==> config.mk <==
export PLATFORM = ihp-sg13g2
export DESIGN_NAME = hazard_unit
export DESIGN_NICKNAME = d
export VERILOG_FILES = /design/src/rtl/hazard_unit.sv
export SDC_FILE = /design/constraint.sdc
export NUM_CORES = 1
export LEC_CHECK = 0
export ABC_AREA = 1
export BUFFER_PORTS_ARGS = -buffer_cell sg13g2_buf_1
export CORE_ASPECT_RATIO = 0.8
export CORE_MARGIN = 35
export CORE_UTILIZATION = 45
export CTS_CLUSTER_SIZE = 7
export DETAILED_ROUTE_END_ITERATION = 8
export GPL_TIMING_DRIVEN = 1
export PLACE_DENSITY = 0.67
export SLEW_MARGIN = 10
export SYNTH_ARGS = -nofsm -noshare
export SYNTH_HDL_FRONTEND = slang
export SYNTH_SLANG_ARGS = --single-unit
==> constraint.sdc <==
create_clock -name clk -period 4 [get_ports clk]
set_input_delay 1.2 -clock clk [delete_from_list [all_inputs] [get_ports clk]]
set_output_delay 1.2 -clock clk [all_outputs]
set_load 0.1 [all_outputs]
==> src/rtl/hazard_unit.sv <==
// -----------------------------------------------------------------------------
// hazard_unit
//   Stall / flush / bypass-select generator for the 5-stage F->D->E->M->W
//   pipeline. Decodes the instruction in D and keeps its own E/M/W shadow of
//   destination register (A3) and Tnew, from which it derives the F/D stall,
//   the D/E bubble and the bypass selects for the D, E and M stages.
//
// Ports
//   clk        in   rising-edge clock
//   reset      in   asynchronous, active-low reset (0 = reset asserted)
//   IR_D       in   [31:0] instruction currently in D
//   Stall_F    out  1 = hold PC
//   Stall_D    out  1 = hold F/D register
//   DE_clr     out  1 = load bubble into D/E
//   FwdRS_D    out  [1:0] D rs bypass: 00 GRF, 01 E (jal PC+8), 10 M, 11 W
//   FwdRT_D    out  [1:0] D rt bypass: same encoding as FwdRS_D
//   FwdA_E     out  [1:0] ALU A bypass: 00 register, 10 M, 11 W
//   FwdB_E     out  [1:0] ALU B / store data bypass: 00 register, 10 M, 11 W
//   FwdWD_M    out  1 = DM write data taken from W result
//   stall_cnt  out  [CNT_W-1:0] saturating stall-cycle count
//
// Build option
//   HAZARD_STAT_EN : when defined, adds the stall_cnt port and its counter.
// -----------------------------------------------------------------------------
module hazard_unit #(
    parameter int CNT_W = 16
) (
    input  logic        clk,
    input  logic        reset,
    input  logic [31:0] IR_D,
    output logic        Stall_F,
    output logic        Stall_D,
    output logic        DE_clr,
    output logic [1:0]  FwdRS_D,
    output logic [1:0]  FwdRT_D,
    output logic [1:0]  FwdA_E,
    output logic [1:0]  FwdB_E,
    output logic        FwdWD_M
`ifdef HAZARD_STAT_EN
    ,
    output logic [CNT_W-1:0] stall_cnt
`endif
);

    localparam logic [5:0] OP_SPECIAL = 6'h00;
    localparam logic [5:0] OP_J       = 6'h02;
    localparam logic [5:0] OP_JAL     = 6'h03;
    localparam logic [5:0] OP_BEQ     = 6'h04;
    localparam logic [5:0] OP_ORI     = 6'h0D;
    localparam logic [5:0] OP_LUI     = 6'h0F;
    localparam logic [5:0] OP_LW      = 6'h23;
    localparam logic [5:0] OP_SW      = 6'h2B;
    localparam logic [5:0] FN_JR      = 6'h08;
    localparam logic [5:0] FN_ADDU    = 6'h21;
    localparam logic [5:0] FN_SUBU    = 6'h23;

    // Instruction fields; shamt is never needed by any decoded instruction.
    logic [5:0] op_s;
    logic [5:0] funct_s;
    logic [4:0] rs_s;
    logic [4:0] rt_s;
    logic [4:0] rd_s;
    logic       unused_shamt_s;

    assign op_s           = IR_D[31:26];
    assign rs_s           = IR_D[25:21];
    assign rt_s           = IR_D[20:16];
    assign rd_s           = IR_D[15:11];
    assign funct_s        = IR_D[5:0];
    assign unused_shamt_s = ^IR_D[10:6];

    // D-stage decode results
    logic       rs_use_s;
    logic       rt_use_s;
    logic [1:0] tuse_rs_s;
    logic [1:0] tuse_rt_s;
    logic [1:0] tnew_s;
    logic [4:0] a3_s;

    // Shadow pipeline registers
    logic [4:0] a3_e_q,   a3_e_d;
    logic [1:0] tnew_e_q, tnew_e_d;
    logic [4:0] rs_e_q,   rs_e_d;
    logic [4:0] rt_e_q,   rt_e_d;
    logic [4:0] a3_m_q,   a3_m_d;
    logic [1:0] tnew_m_q, tnew_m_d;
    logic [4:0] rt_m_q,   rt_m_d;
    logic [4:0] a3_w_q,   a3_w_d;

    logic stall_s;

    // True when a producer in E or M cannot deliver src in time for its use.
    function automatic logic src_hazard(input logic used, input logic [4:0] src,
                                        input logic [1:0] tuse,
                                        input logic [4:0] a3_e, input logic [1:0] tnew_e,
                                        input logic [4:0] a3_m, input logic [1:0] tnew_m);
        logic hit;
        if (used && (src != 5'd0)) begin
            hit = ((a3_e == src) && (tnew_e > tuse)) ||
                  ((a3_m == src) && (tnew_m > tuse));
        end else begin
            hit = 1'b0;
        end
        return hit;
    endfunction

    // D-stage bypass: the nearest stage whose result is already available wins.
    function automatic logic [1:0] fwd_d(input logic used, input logic [4:0] src,
                                         input logic [4:0] a3_e, input logic [1:0] tnew_e,
                                         input logic [4:0] a3_m, input logic [1:0] tnew_m,
                                         input logic [4:0] a3_w);
        logic [1:0] sel;
        if (!used || (src == 5'd0)) begin
            sel = 2'b00;
        end else if ((a3_e == src) && (tnew_e == 2'd0)) begin
            sel = 2'b01;
        end else if ((a3_m == src) && (tnew_m == 2'd0)) begin
            sel = 2'b10;
        end else if (a3_w == src) begin
            sel = 2'b11;
        end else begin
            sel = 2'b00;
        end
        return sel;
    endfunction

    // E-stage bypass from M or W.
    function automatic logic [1:0] fwd_e(input logic [4:0] src,
                                         input logic [4:0] a3_m, input logic [1:0] tnew_m,
                                         input logic [4:0] a3_w);
        logic [1:0] sel;
        if (src == 5'd0) begin
            sel = 2'b00;
        end else if ((a3_m == src) && (tnew_m == 2'd0)) begin
            sel = 2'b10;
        end else if (a3_w == src) begin
            sel = 2'b11;
        end else begin
            sel = 2'b00;
        end
        return sel;
    endfunction

    // Decode source usage, Tuse, Tnew and destination of the D instruction.
    always_comb begin
        rs_use_s  = 1'b0;
        rt_use_s  = 1'b0;
        tuse_rs_s = 2'd0;
        tuse_rt_s = 2'd0;
        tnew_s    = 2'd0;
        a3_s      = 5'd0;
        case (op_s)
            OP_SPECIAL: begin
                case (funct_s)
                    FN_ADDU, FN_SUBU: begin
                        rs_use_s  = 1'b1;
                        rt_use_s  = 1'b1;
                        tuse_rs_s = 2'd1;
                        tuse_rt_s = 2'd1;
                        tnew_s    = 2'd1;
                        a3_s      = rd_s;
                    end
                    FN_JR: begin
                        rs_use_s  = 1'b1;
                        tuse_rs_s = 2'd0;
                    end
                    default: begin
                        rs_use_s = 1'b0;
                    end
                endcase
            end
            OP_ORI: begin
                rs_use_s  = 1'b1;
                tuse_rs_s = 2'd1;
                tnew_s    = 2'd1;
                a3_s      = rt_s;
            end
            OP_LUI: begin
                tnew_s = 2'd1;
                a3_s   = rt_s;
            end
            OP_LW: begin
                rs_use_s  = 1'b1;
                tuse_rs_s = 2'd1;
                tnew_s    = 2'd2;
                a3_s      = rt_s;
            end
            OP_SW: begin
                rs_use_s  = 1'b1;
                rt_use_s  = 1'b1;
                tuse_rs_s = 2'd1;
                tuse_rt_s = 2'd2;
            end
            OP_BEQ: begin
                rs_use_s  = 1'b1;
                rt_use_s  = 1'b1;
                tuse_rs_s = 2'd0;
                tuse_rt_s = 2'd0;
            end
            OP_JAL: begin
                tnew_s = 2'd0;
                a3_s   = 5'd31;
            end
            OP_J: begin
                // Jump touches no register, same as a nop here.
                a3_s = 5'd0;
            end
            default: begin
                a3_s = 5'd0;
            end
        endcase
    end

    // Stall when either source would be needed before its producer has it.
    always_comb begin
        stall_s = src_hazard(rs_use_s, rs_s, tuse_rs_s, a3_e_q, tnew_e_q, a3_m_q, tnew_m_q) ||
                  src_hazard(rt_use_s, rt_s, tuse_rt_s, a3_e_q, tnew_e_q, a3_m_q, tnew_m_q);
    end

    // Next state of the shadow pipeline; a stall injects an all-zero bubble into E.
    always_comb begin
        if (stall_s) begin
            a3_e_d   = 5'd0;
            tnew_e_d = 2'd0;
            rs_e_d   = 5'd0;
            rt_e_d   = 5'd0;
        end else begin
            a3_e_d   = a3_s;
            tnew_e_d = tnew_s;
            rs_e_d   = rs_use_s ? rs_s : 5'd0;
            rt_e_d   = rt_use_s ? rt_s : 5'd0;
        end
        a3_m_d = a3_e_q;
        if (tnew_e_q != 2'd0) begin
            tnew_m_d = tnew_e_q - 2'd1;
        end else begin
            tnew_m_d = 2'd0;
        end
        rt_m_d = rt_e_q;
        a3_w_d = a3_m_q;
    end

    // Shadow pipeline registers, cleared asynchronously by reset.
    always_ff @(posedge clk or negedge reset) begin
        if (!reset) begin
            a3_e_q   <= 5'd0;
            tnew_e_q <= 2'd0;
            rs_e_q   <= 5'd0;
            rt_e_q   <= 5'd0;
            a3_m_q   <= 5'd0;
            tnew_m_q <= 2'd0;
            rt_m_q   <= 5'd0;
            a3_w_q   <= 5'd0;
        end else begin
            a3_e_q   <= a3_e_d;
            tnew_e_q <= tnew_e_d;
            rs_e_q   <= rs_e_d;
            rt_e_q   <= rt_e_d;
            a3_m_q   <= a3_m_d;
            tnew_m_q <= tnew_m_d;
            rt_m_q   <= rt_m_d;
            a3_w_q   <= a3_w_d;
        end
    end

    assign Stall_F = stall_s;
    assign Stall_D = stall_s;
    assign DE_clr  = stall_s;
    assign FwdRS_D = fwd_d(rs_use_s, rs_s, a3_e_q, tnew_e_q, a3_m_q, tnew_m_q, a3_w_q);
    assign FwdRT_D = fwd_d(rt_use_s, rt_s, a3_e_q, tnew_e_q, a3_m_q, tnew_m_q, a3_w_q);
    assign FwdA_E  = fwd_e(rs_e_q, a3_m_q, tnew_m_q, a3_w_q);
    assign FwdB_E  = fwd_e(rt_e_q, a3_m_q, tnew_m_q, a3_w_q);
    assign FwdWD_M = (rt_m_q != 5'd0) && (rt_m_q == a3_w_q);

`ifdef HAZARD_STAT_EN
    logic [CNT_W-1:0] stall_cnt_q;
    logic [CNT_W-1:0] stall_cnt_d;

    // Saturating count of stalled cycles.
    always_comb begin
        if (stall_s && (stall_cnt_q != {CNT_W{1'b1}})) begin
            stall_cnt_d = stall_cnt_q + {{(CNT_W-1){1'b0}}, 1'b1};
        end else begin
            stall_cnt_d = stall_cnt_q;
        end
    end

    // Stall counter register.
    always_ff @(posedge clk or negedge reset) begin
        if (!reset) begin
            stall_cnt_q <= {CNT_W{1'b0}};
        end else begin
            stall_cnt_q <= stall_cnt_d;
        end
    end

    assign stall_cnt = stall_cnt_q;
`else
    // Counter width only matters when the statistics option is built in.
    if (CNT_W > 0) begin : g_cnt_w_unused
    end
`endif

endmodule

Word-level counts from Yosys, hierarchy flattened
Index checks and enable logic that the tools add are counted.
{"block": "op_classes", "muxes": 33, "eq_ne": 20, "addsub": 1, "reduce_logical": 38, "order_cmp": 4}
{"cell": "equality test 5 bit", "count": 11}
{"cell": "2-to-1 mux 2 bit", "count": 16}
{"cell": "2-to-1 mux 5 bit", "count": 6}
{"cell": "equality test 6 bit (second input constant)", "count": 4}
{"cell": "logical NOT 5 bit", "count": 4}
{"cell": "equality test 6 x 4 -> 1 bit (second input constant)", "count": 3}
{"cell": "case mux 5 bit (3 select lines)", "count": 1}
{"cell": "nonzero test 5 bit", "count": 3}
{"cell": "logical AND 1 bit", "count": 13}
{"cell": "OR reduction 3 bit", "count": 3}
{"cell": "> comparator 2 bit", "count": 4}
{"cell": "equality test 6 x 2 -> 1 bit (second input constant)", "count": 1}
{"cell": "equality test 6 x 3 -> 1 bit (second input constant)", "count": 1}
{"cell": "logical NOT 6 bit", "count": 1}
{"cell": "case mux 1 bit (2 select lines)", "count": 3}
{"cell": "case mux 2 bit (3 select lines)", "count": 1}
{"cell": "OR reduction 2 bit", "count": 3}
{"cell": "logical OR 1 bit", "count": 5}
{"cell": "2-to-1 mux 1 bit", "count": 5}
{"cell": "logical NOT 2 bit", "count": 2}
{"cell": "case mux 2 bit (2 select lines)", "count": 1}
{"cell": "OR reduction 4 bit", "count": 1}
{"cell": "logical NOT 1 bit", "count": 2}
{"cell": "nonzero test 2 bit", "count": 1}
{"cell": "subtractor 2 x 1 -> 2 bit (second input constant)", "count": 1}
{"block": "totals", "register_bits": 34, "inputBits": 34, "output_inout_bits": 12}

Depth between registers and ports, before layout
Gate-level depths: netlist (run 1).
{"block": "logic_depth", "word_depth": 10, "mapped_depth": 12}

Worst setup path after synthesis (run 1)
No wires, ideal clock.
{"block": "synth_path", "path_kind": "input to output", "from": "input port IR_D[31]", "to": "output port FwdRT_D[1]", "path_buffers": 0, "cell_stages": 9, "setup_slack_ps": 417, "t_arrival_ps": 2383, "cell_sequence": "nor2_2 nand2_2 nor2b_2 nand2_2 nand2_2 nor2_2 nor2b_2 nand2_1 a21oi_1"}
{"block": "synth_via", "elab_chain_len": 6}
{"element": "start, declared", "line_no": "30", "text": "input logic [31:0] IR_D,"}
{"element": "equality test 6 bit / equality test 6 x 3 -> 1 bit (equally long branches)", "line_no": "152", "text": "case (op_s)"}
{"element": "OR reduction 2 bit (no source line)"}
{"element": "case mux 1 bit (2 select lines) *", "line_no": "152"}
{"element": "logical NOT 1 bit *", "line_no": "113", "text": "if (!used || (src == 5'd0)) begin"}
{"element": "logical OR 1 bit *", "line_no": "113"}
{"element": "2-to-1 mux 2 bit *", "line_no": "113"}
{"element": "end, declared", "line_no": "35", "text": "output logic [1:0] FwdRT_D,"}
Every way passes the cells marked *; elsewhere a longest branch is shown, timed or not.

Worst setup path after layout (run 1)
{"block": "layout_path", "from": "input port IR_D[29]", "to": "output port FwdRT_D[1]"}
Same word-level chain as after synthesis.

==> results of run 1 <==
==> worst min path at each step <==
| stage | end | from | slack [ns] |
|---|---|---|---|
| after floorplan | a3_m_q[3] | a3_e_q[3] | 0.22 |
| after global routing | a3_m_q[0] | a3_e_q[0] | 0.24 |
| after global placement | a3_m_q[0] | a3_e_q[0] | 0.23 |
| after CTS | a3_m_q[0] | a3_e_q[0] | 0.24 |
| final | a3_m_q[0] | a3_e_q[0] | 0.24 |
| after detailed placement | a3_m_q[0] | a3_e_q[0] | 0.23 |
==> sequential cells by signal, indices dropped and copies added, names as in the netlist <==
signal,count
a3_e_q,5
a3_m_q,5
a3_w_q,5
rs_e_q,5
rt_e_q,5
rt_m_q,5
tnew_e_q,2
tnew_m_q,2
==> synth_stat cells <==
| cell type | number |
|---|---|
| nand2_1 | 40 |
| dfrbpq_1 | 34 |
| inv_1 | 31 |
| nor2_1 | 20 |
| nand3_1 | 17 |
| xnor2_1 | 17 |
| xor2_1 | 17 |
| nor2b_1 | 14 |
| nor2b_2 | 12 |
| a21oi_1 | 10 |
| nand2b_1 | 10 |
| nand2_2 | 9 |
| nor3_1 | 9 |
| a22oi_1 | 6 |
| nand4_1 | 6 |
| nor2_2 | 6 |
| o21ai_1 | 6 |
| nor4_1 | 5 |
| a221oi_1 | 4 |
| and2_1 | 2 |
| buf_1 | 2 |
| a21o_1 | 1 |
| buf_8 | 1 |
| nor3_2 | 1 |
| or2_1 | 1 |
| or2_2 | 1 |
| or3_1 | 1 |
| or4_1 | 1 |
==> through the flow <==
step	worst slack [ns]	std cells
after global placement	0.4981	329
after floorplan	0.4175	284
after detailed placement	0.4862	329
after CTS	0.4782	344
final	0.5032	344
after global routing	0.3678	344
==> area by class of cell <==
class                           instances  area, sq um  share of cell area, %
Clock buffer                            9        130.6                  2.878
Clock inverter                          6        32.66                 0.7194
Sequential cell                        34         1666                  36.69
Inverter                               31        168.7                  3.717
Timing Repair Buffer                   48        361.1                  7.954
Multi-Input combinational cell        216         2181                  48.04
==> layer usage <==
layer	track usage, %	vias up	part of all wire [%]
Metal5	0	-	0
Metal4	0	0	1.1
Metal3	7.042	22	46
Metal2	10.73	878	53
Metal1	-	1070	-
==> report_power, final <==
group	switching [mW]	total (mW)	internal, mW
logic	0.0423	0.0687	0.0263
registers	0.00556	0.472	0.467
clock network	0.0824	0.169	0.0867
==> logic make-up after synthesis <==
family / Yosys count
compound gates: 27
xor+xnor: 34
buf+inv: 34
flops: 34
simple gates: 155
==> worst register-to-register path: cells and delay by family, from the launching register on <==
kind	cells	stage delay [ns]
xor+xnor	1	0.14
simple gates	7	0.54
flops	1	0.29
buf+inv	2	0.38
==> metrics.md, run 1 <==
| Metric | Value |
|---|---|
| Most frequent cells in the layout | `buf_1 (41), nand2_1 (40), inv_1 (37), dfrbpq_1 (34), nor2_1 (20)` |
| Remaining antenna violation count after routing | `0` |
| DRC Markers | `0` |
| Crit path max-delay cell type | `buf_2` |
| Compound-gate portion of the synthesized area | `6.933%` |
| Critical Path End Type | `primary output` |
| CP startpoint | `IR_D[29]` |
| Outcome | `finished clean` |
| Main combinational cell family by area after synthesis | `simple AND/OR/NAND/NOR gates` |
| Fill count | `504` |
| Synth area leaders | `dfrbpq_1 (41%), nand2_1 (7.2%), xnor2_1 (6.1%)` |
| Vias per inst | `5.727` |
| Total gr overflow | `0` |
| CTS clk-pin slew, worst paths | `0.04 ns` |
| Post-route cell area | `4540 sq um` |
| CP Class | `input pin to primary output` |
| H-tree depth | `3` |
| Die Area | `27280 sq um` |
| Final period util | `87.42%` |
| Die Wd | `176.1 microns` |
| Post-synthesis mux area share | `0%` |
| Leak | `254.1 nW` |
| CP Launch Type | `input pin` |
| Pwr per Cell Area | `156.5 nW/um^2` |
| Worst slew pin tran | `0.4271 ns` |
| DP Wirelength | `6899 microns` |
| Commonest non-fill, non-tap cell in the layout | `buf_1` |
| First-pass GRT wire length | `13260 microns` |
| YS warnings | `1` |
| Layout Area Growth over Synthesis | `12.00%` |
| Slew Viols, Final | `0` |
| CTS Root Cell | `buf_4` |
| Hold/Removal Path Class | `flop to flop` |
| Post-Route WL | `8574 microns` |
| Via count | `1970` |
| Worst Path Required | `2.80 ns` |
| Area after DPL | `4376 sq um` |
| Worst EP arrival | `2.30 ns` |
| CP bufs+invs | `2` |
| CTS Buffer Depth | `2` |
| Max transition margin | `82.97%` |
| WHS | `0.2415 ns` |
| Total GRT Usage | `4.347%` |
| Simple-Gate Fraction of Synth Area | `34.69%` |
| Metal2 wire length | `4534 microns` |
| Mapped Cells | `284` |
| Ports | `46` |
| Syn Area/Cell | `14.27 sq um` |
| Final Hold Fails | `0` |
| Seq/Total Area, Yosys | `41.09%` |
| Max-fanout violation count | `0` |
| Die height | `154.9 microns` |
| Number of global-route vias before repair | `2001` |
| Drt wl/cell | `24.92 microns` |
| Metal4 WL | `98 microns` |
| Crit path max fanout | `7` |
| Max frequency | `0.2860 GHz` |
| CTS Sinks | `34` |
| Critical path endpoint | `FwdRT_D[1]` |
| Final Core Density | `54.16%` |
| Clock Skew | `0.007210 ns` |
| Post-Syn Nets | `318` |
| Final setup violation count | `0` |
| Largest net degree at the start of global routing | `9` |
| RR Startpoint | `a3_m_q[3]` |
| Std cell rows | `21` |
| IO Port Bufs | `40` |
| Critical path, cell by cell | `buf_1 -> nor2_2 -> nor2b_2 -> nand2_2 -> nand2_2 -> nor2_2 -> nor2b_2 -> nand2_1 -> a21oi_1 -> buf_2` |
| Synth Cell Area | `4053 sq um` |
| Post-layout total power | `710.2 uW` |
| Critical path's largest stage delay | `0.23 ns` |
| Clock latency on the worst-skew pair | `0.23 ns` |
| Maximum vdd drop | `1.817 mV` |
| Max Cap Viol | `0` |
| Drt first pass iters | `4` |
| Metal3 WL | `3941 microns` |
| Synthesized flop and latch total | `34` |
| Setup Buffers After CTS | `0` |
| Share of layout cells above drive strength 1 | `13.08%` |
| Crit path time final | `3.497 ns` |
| R2R depth | `10` |
| Setup TNS | `0 ns` |
| FF-to-FF End | `rs_e_q[4]` |
| RePlAce Congestion | `0.5129` |
| XOR/XNOR share of the synthesized area | `12.18%` |
| Iter 0 DRT Violations | `74` |
| Synth area leader | `dfrbpq_1` |
| ANT cells | `0` |
| Core footprint | `8383 sq um` |
| Tapcell count | `0` |
| Fin nets | `374` |
| CP delay by family, top | `simple AND/OR/NAND/NOR gates` |
| Reg-to-reg slack, setup | `2.52 ns` |
| Distinct cells, synth | `28` |
| Initial antenna violation count | `0` |
| Cells resized by post-CTS repair | `0` |
| Starting Density | `48.35%` |
| Post-CTS Hold Buffers | `0` |
| Min-Delay Path Depth | `0` |
| Unrepaired setup endpoints after global routing | `no` |
| Crit. path cell count | `10` |
| Top cell type's share of synthesized area | `41.09%` |
| TritonCTS clock tree | `built` |
| Total CTS buffers | `9` |
Note: power is estimated with default switching activity, not from simulation.
==> run 2: changes to the inputs <==
Settings changed: CORE_UTILIZATION 45 to 35, PLACE_DENSITY 0.67 to unset.
==> metrics.md, run 2 (synthesized netlist as in run 1, its figures left out) <==
| Metric | Value |
|---|---|
| Reg-to-reg slack, setup | `2.47 ns` |
| CP Launch Type | `input pin` |
| CTS Root Cell | `buf_4` |
| Max-fanout violation count | `0` |
| Std cell rows | `24` |
| WHS Endpoint | `a3_m_q[2]` |
| Max Cap Viol | `0` |
| Final setup violation count | `0` |
| Worst slew pin tran | `0.4356 ns` |
| Starting Density | `37.23%` |
| Crit path time final | `3.579 ns` |
| Maximum vdd drop | `2.922 mV` |
| Worst Path Required | `2.80 ns` |
| Setup Buffers After CTS | `0` |
| Max frequency | `0.2794 GHz` |
| Total GRT Usage | `3.815%` |
| ANT cells | `0` |
| Fin nets | `374` |
| Hold wc startpoint | `a3_e_q[2]` |
| Clock latency on the worst-skew pair | `0.23 ns` |
| Largest net degree at the start of global routing | `9` |
| Post-Route WL | `8812 microns` |
| Final period util | `89.47%` |
| First-pass GRT wire length | `13740 microns` |
| Final WS setup | `0.4210 ns` |
| CTS Sinks | `34` |
| DRC Markers | `0` |
| Max transition margin | `82.63%` |
| FF-to-FF End | `a3_e_q[4]` |
| Total CTS buffers | `9` |
| Pwr per Cell Area | `156.0 nW/um^2` |
| Area after DPL | `4384 sq um` |
| RePlAce Congestion | `0.5356` |
| RR Startpoint | `a3_m_q[4]` |
| Via count | `2009` |
| Leak | `405.8 nW` |
| Die Area | `31640 sq um` |
| R2R depth | `11` |
| Remaining antenna violation count after routing | `0` |
| CTS Buffer Depth | `2` |
| Critical Path End Type | `primary output` |
| Post-layout total power | `709.4 uW` |
| Dpl ws | `0.4060 ns` |
| Core footprint | `10890 sq um` |
| Tapcell count | `0` |
| Cells resized by post-CTS repair | `0` |
| Vias per inst | `5.840` |
| Hold/Removal Path Class | `flop to flop` |
| Die height | `166.3 microns` |
| Initial antenna violation count | `0` |
| H-tree depth | `3` |
| IO Port Bufs | `40` |
| Drt first pass iters | `4` |
| CP Class | `input pin to primary output` |
| Unrepaired setup endpoints after global routing | `no` |
| Clock Skew | `0.005883 ns` |
| Post-route cell area | `4547 sq um` |
| Slew Viols, Final | `0` |
| Setup TNS | `0 ns` |
| Final Hold Fails | `0` |
| Outcome | `finished clean` |
| TritonCTS clock tree | `built` |
| Ports | `46` |
| Min-Delay Path Depth | `0` |
| Post-CTS Hold Buffers | `0` |
| Total gr overflow | `0` |
| Die Wd | `190.3 microns` |
| WHS | `0.2364 ns` |
| DP Wirelength | `7238 microns` |
| Most frequent cells in the layout | `buf_1 (43), nand2_1 (40), inv_1 (37), dfrbpq_1 (34), nor2_1 (20)` |
| Drt wl/cell | `25.62 microns` |
| Commonest non-fill, non-tap cell in the layout | `buf_1` |
| Share of layout cells above drive strength 1 | `12.50%` |
| Iter 0 DRT Violations | `100` |
| Number of global-route vias before repair | `2036` |
| CTS clk-pin slew, worst paths | `0.04 ns` |
| Layout Area Growth over Synthesis | `12.18%` |
| Crit path max fanout | `7` |
| Worst EP arrival | `2.38 ns` |
-- run 2: worst max path at each step --
| stage | from | endpoint | slack, ns | cells after the start |
|---|---|---|---|---|
| finish | IR_D[31] | FwdRS_D[0] | 0.42 | 10 |
| floorplan | IR_D[31] | FwdRT_D[1] | 0.42 | 9 |
| CTS | IR_D[31] | FwdRS_D[0] | 0.41 | 10 |
| global route | IR_D[31] | FwdRS_D[0] | 0.28 | 10 |
| detailed placement | IR_D[31] | FwdRS_D[0] | 0.41 | 10 |
| global placement | IR_D[31] | FwdRS_D[0] | 0.45 | 10 |
-- run 2: layer usage --
metal   vias to the layer above  track usage (%)  wire length [microns]
Metal1                     1074                -                      -
Metal3                       46            6.893                   4343
Metal5                        -                0                      0
Metal2                      889            8.493                   4265
Metal4                        0                0                    202
-- run 2: through the flow --
step | std cells | util [%]
after floorplan | 284 | -
after global placement | 329 | 40.27
after detailed placement | 329 | 40.27
after CTS | 344 | 41.77
after global routing | 344 | 41.77
final | 344 | 41.77
-- run 2: where the power goes --
part / switching, mW / internal (mW)
clock network: 0.0805 / 0.0867
registers: 0.00568 / 0.467
logic: 0.0431 / 0.0263
total: 0.129 / 0.580
-- run 2: final cells by class --
cell class / count / area, sq um
clock buffers: 9 / 130.6
inverters: 31 / 168.7
fillers: 723 / 6340
multi-input cells: 216 / 2181
flip-flops and latches: 34 / 1666
clock inverters: 6 / 32.66
repair buffers: 48 / 368.3
-- run 2: critical path: stages --
cell and delay, ns:
buf_1 0.07, nor2_2 0.11, nand2_2 0.06, nor2b_2 0.06
nand2_2 0.15, nand2_2 0.08, nor3_2 0.08, nor2b_2 0.09
nor2b_1 0.11, buf_1 0.35
==> run 3: changes to the inputs <==
--- a/config.mk
+++ b/config.mk
@@ -6,5 +6,5 @@
 export NUM_CORES = 1
 export LEC_CHECK = 0
-export ABC_AREA = 1
+export ABC_AREA = 0
 export BUFFER_PORTS_ARGS = -buffer_cell sg13g2_buf_1
 export CORE_ASPECT_RATIO = 0.8
==> constraint.sdc (replaced) <==
create_clock -name clk -period 4 [get_ports clk]
set_input_delay 0.4 -clock clk [delete_from_list [all_inputs] [get_ports clk]]
set_output_delay 0.4 -clock clk [all_outputs]
set_load 0.1 [all_outputs]
==> metrics.md, run 3 <==
| Metric | Value |
|---|---|
| Post-CTS Hold Buffers | `0` |
| Setup TNS | `0 ns` |
| Die Area | `30990 sq um` |
| Max frequency | `0.4251 GHz` |
| Post-route cell area | `4336 sq um` |
| Remaining antenna violation count after routing | `0` |
| Worst slew pin tran | `0.4480 ns` |
| Most common cell in the synthesized netlist | `dfrbpq_1` |
| Total GRT Usage | `3.693%` |
| Vias per inst | `6.051` |
| Unrepaired setup endpoints after global routing | `no` |
| Synth Cell Area | `3915 sq um` |
| DRC Markers | `0` |
| Layout Area Growth over Synthesis | `10.75%` |
| Top cell type's share of synthesized area | `42.54%` |
| Max-fanout violation count | `0` |
| WHS | `0.2411 ns` |
| First-pass GRT wire length | `12720 microns` |
| Share of layout cells above drive strength 1 | `7.192%` |
| IO Port Bufs | `40` |
| Final Core Density | `40.48%` |
| Critical Path End Type | `primary output` |
| Syn Area/Cell | `16.66 sq um` |
| Synth area leader | `dfrbpq_1` |
| Std cell rows | `24` |
| Hold/Removal Path Class | `flop to flop` |
| Die height | `164.6 microns` |
| Post-layout total power | `710.3 uW` |
| Drt first pass iters | `4` |
| CP Launch Type | `input pin` |
| Total CTS buffers | `9` |
| Iter 0 DRT Violations | `62` |
| CTS Root Cell | `buf_4` |
| Clock Skew | `0.005531 ns` |
| Most frequent cells in the layout | `buf_1 (48), dfrbpq_1 (34), xnor2_1 (29), xor2_1 (23), inv_1 (17)` |
| Outcome | `finished clean` |
| Max Cap Viol | `0` |
| Die Wd | `188.3 microns` |
| Maximum vdd drop | `3.335 mV` |
| Crit path time final | `2.352 ns` |
| Leak | `409.6 nW` |
| CP Class | `input pin to primary output` |
| Distinct cells, synth | `26` |
| Drt wl/cell | `28.69 microns` |
| TritonCTS clock tree | `built` |
| Seq/Total Area, Yosys | `42.54%` |
| H-tree depth | `3` |
| Setup Buffers After CTS | `0` |
| Metal3 WL | `3725 microns` |
| Core footprint | `10710 sq um` |
| YS warnings | `1` |
| Max transition margin | `82.13%` |
| Worst EP arrival | `1.95 ns` |
| Largest net degree at the start of global routing | `9` |
| Synthesized flop and latch total | `34` |
| Number of global-route vias before repair | `1856` |
| DP Wirelength | `6790 microns` |
| Worst Path Required | `3.60 ns` |
| Final period util | `58.81%` |
| Fin nets | `322` |
| Metal2 wire length | `4629 microns` |
| Tapcell count | `0` |
| CTS clk-pin slew, worst paths | `0.04 ns` |
| Total gr overflow | `0` |
| Crit path max fanout | `5` |
| Post-Route WL | `8378 microns` |
| Synth Flop Type | `dfrbpq_1` |
| Synth area leaders | `dfrbpq_1 (43%), xnor2_1 (11%), xor2_1 (8.5%)` |
| Mapped Cells | `235` |
| Fill count | `686` |
| Starting Density | `36.55%` |
| Clock latency on the worst-skew pair | `0.22 ns` |
| Post-Syn Nets | `269` |
| Commonest non-fill, non-tap cell in the layout | `buf_1` |
| CTS Sinks | `34` |
| Final Hold Fails | `0` |
| Most frequent cells after synthesis | `dfrbpq_1 (34), xnor2_1 (29), xor2_1 (23), nor3_1 (16)` |
| ANT cells | `0` |
| Initial antenna violation count | `0` |
| Slew Viols, Final | `0` |
| Area after DPL | `4173 sq um` |
| Cells resized by post-CTS repair | `0` |
| Pwr per Cell Area | `163.8 nW/um^2` |
| Metal4 WL | `23 microns` |
| RePlAce Congestion | `0.5209` |
| Final setup violation count | `0` |
| Ports | `46` |
| CTS Buffer Depth | `2` |
| Via count | `1767` |
[run 3: path summary, 6_finish.rpt]
path                            startpoint  slack (ns)        end  cells after the start
worst max-delay path              IR_D[21]        1.65    Stall_F                      8
worst min-delay path             a3_e_q[1]        0.24  a3_m_q[1]                      0
worst max register to register   a3_m_q[0]        2.35  rt_e_q[1]                      7
worst min register to register   a3_e_q[1]        0.24  a3_m_q[1]                      0
max in group asynchronous            reset        3.02  a3_w_q[4]                      3
min in group asynchronous            reset        0.46  a3_e_q[2]                      1
[run 3: cell type report]
class / instances / area, sq um / area share, %
timing repair buffer: 48 / 348.4 / 8.033
sequential: 34 / 1666 / 38.41
inverter: 11 / 59.88 / 1.381
clock buffer: 9 / 130.6 / 3.013
multi-input combinational: 184 / 2099 / 48.41
clock inverter: 6 / 32.66 / 0.7531
[run 3: power by group]
part,internal [mW],switching (mW),total [mW]
Sequential,0.466,0.00581,0.472
Combinational,0.0263,0.0417,0.0681
Clock,0.0868,0.0828,0.170
[run 3: cells by family (layout without fill, tap and decap cells)]
family / count (synthesis) / count (layout) / share of synthesized area (%)
xor+xnor: 52 / 52 / 19.28
simple gates: 104 / 104 / 26.55
buf+inv: 17 / 74 / 3.846
flops: 34 / 34 / 42.54
compound gates: 28 / 28 / 7.781
[run 3: stage by stage]
step                      setup slack, ns  instances
after floorplan                     1.621        235
after global placement              1.645        277
after detailed placement            1.652        277
after CTS                           1.648        292
after global routing                1.520        292
final                               1.648        292
[run 3: worst max-delay path, stage by stage]
cell and delay, ns:
buf_1 0.13, xnor2_1 0.13, nand3_1 0.11, nor3_1 0.20
nand3_1 0.12, a221oi_1 0.32, or2_1 0.18, buf_1 0.36
[run 3: routing by layer]
layer	global-route usage (%)	share of wire (%)	vias to the layer above
Metal1	-	-	961
Metal2	8.890	55	800
Metal3	6.201	44	6
Metal4	0	0.27	0
Metal5	0	0	-
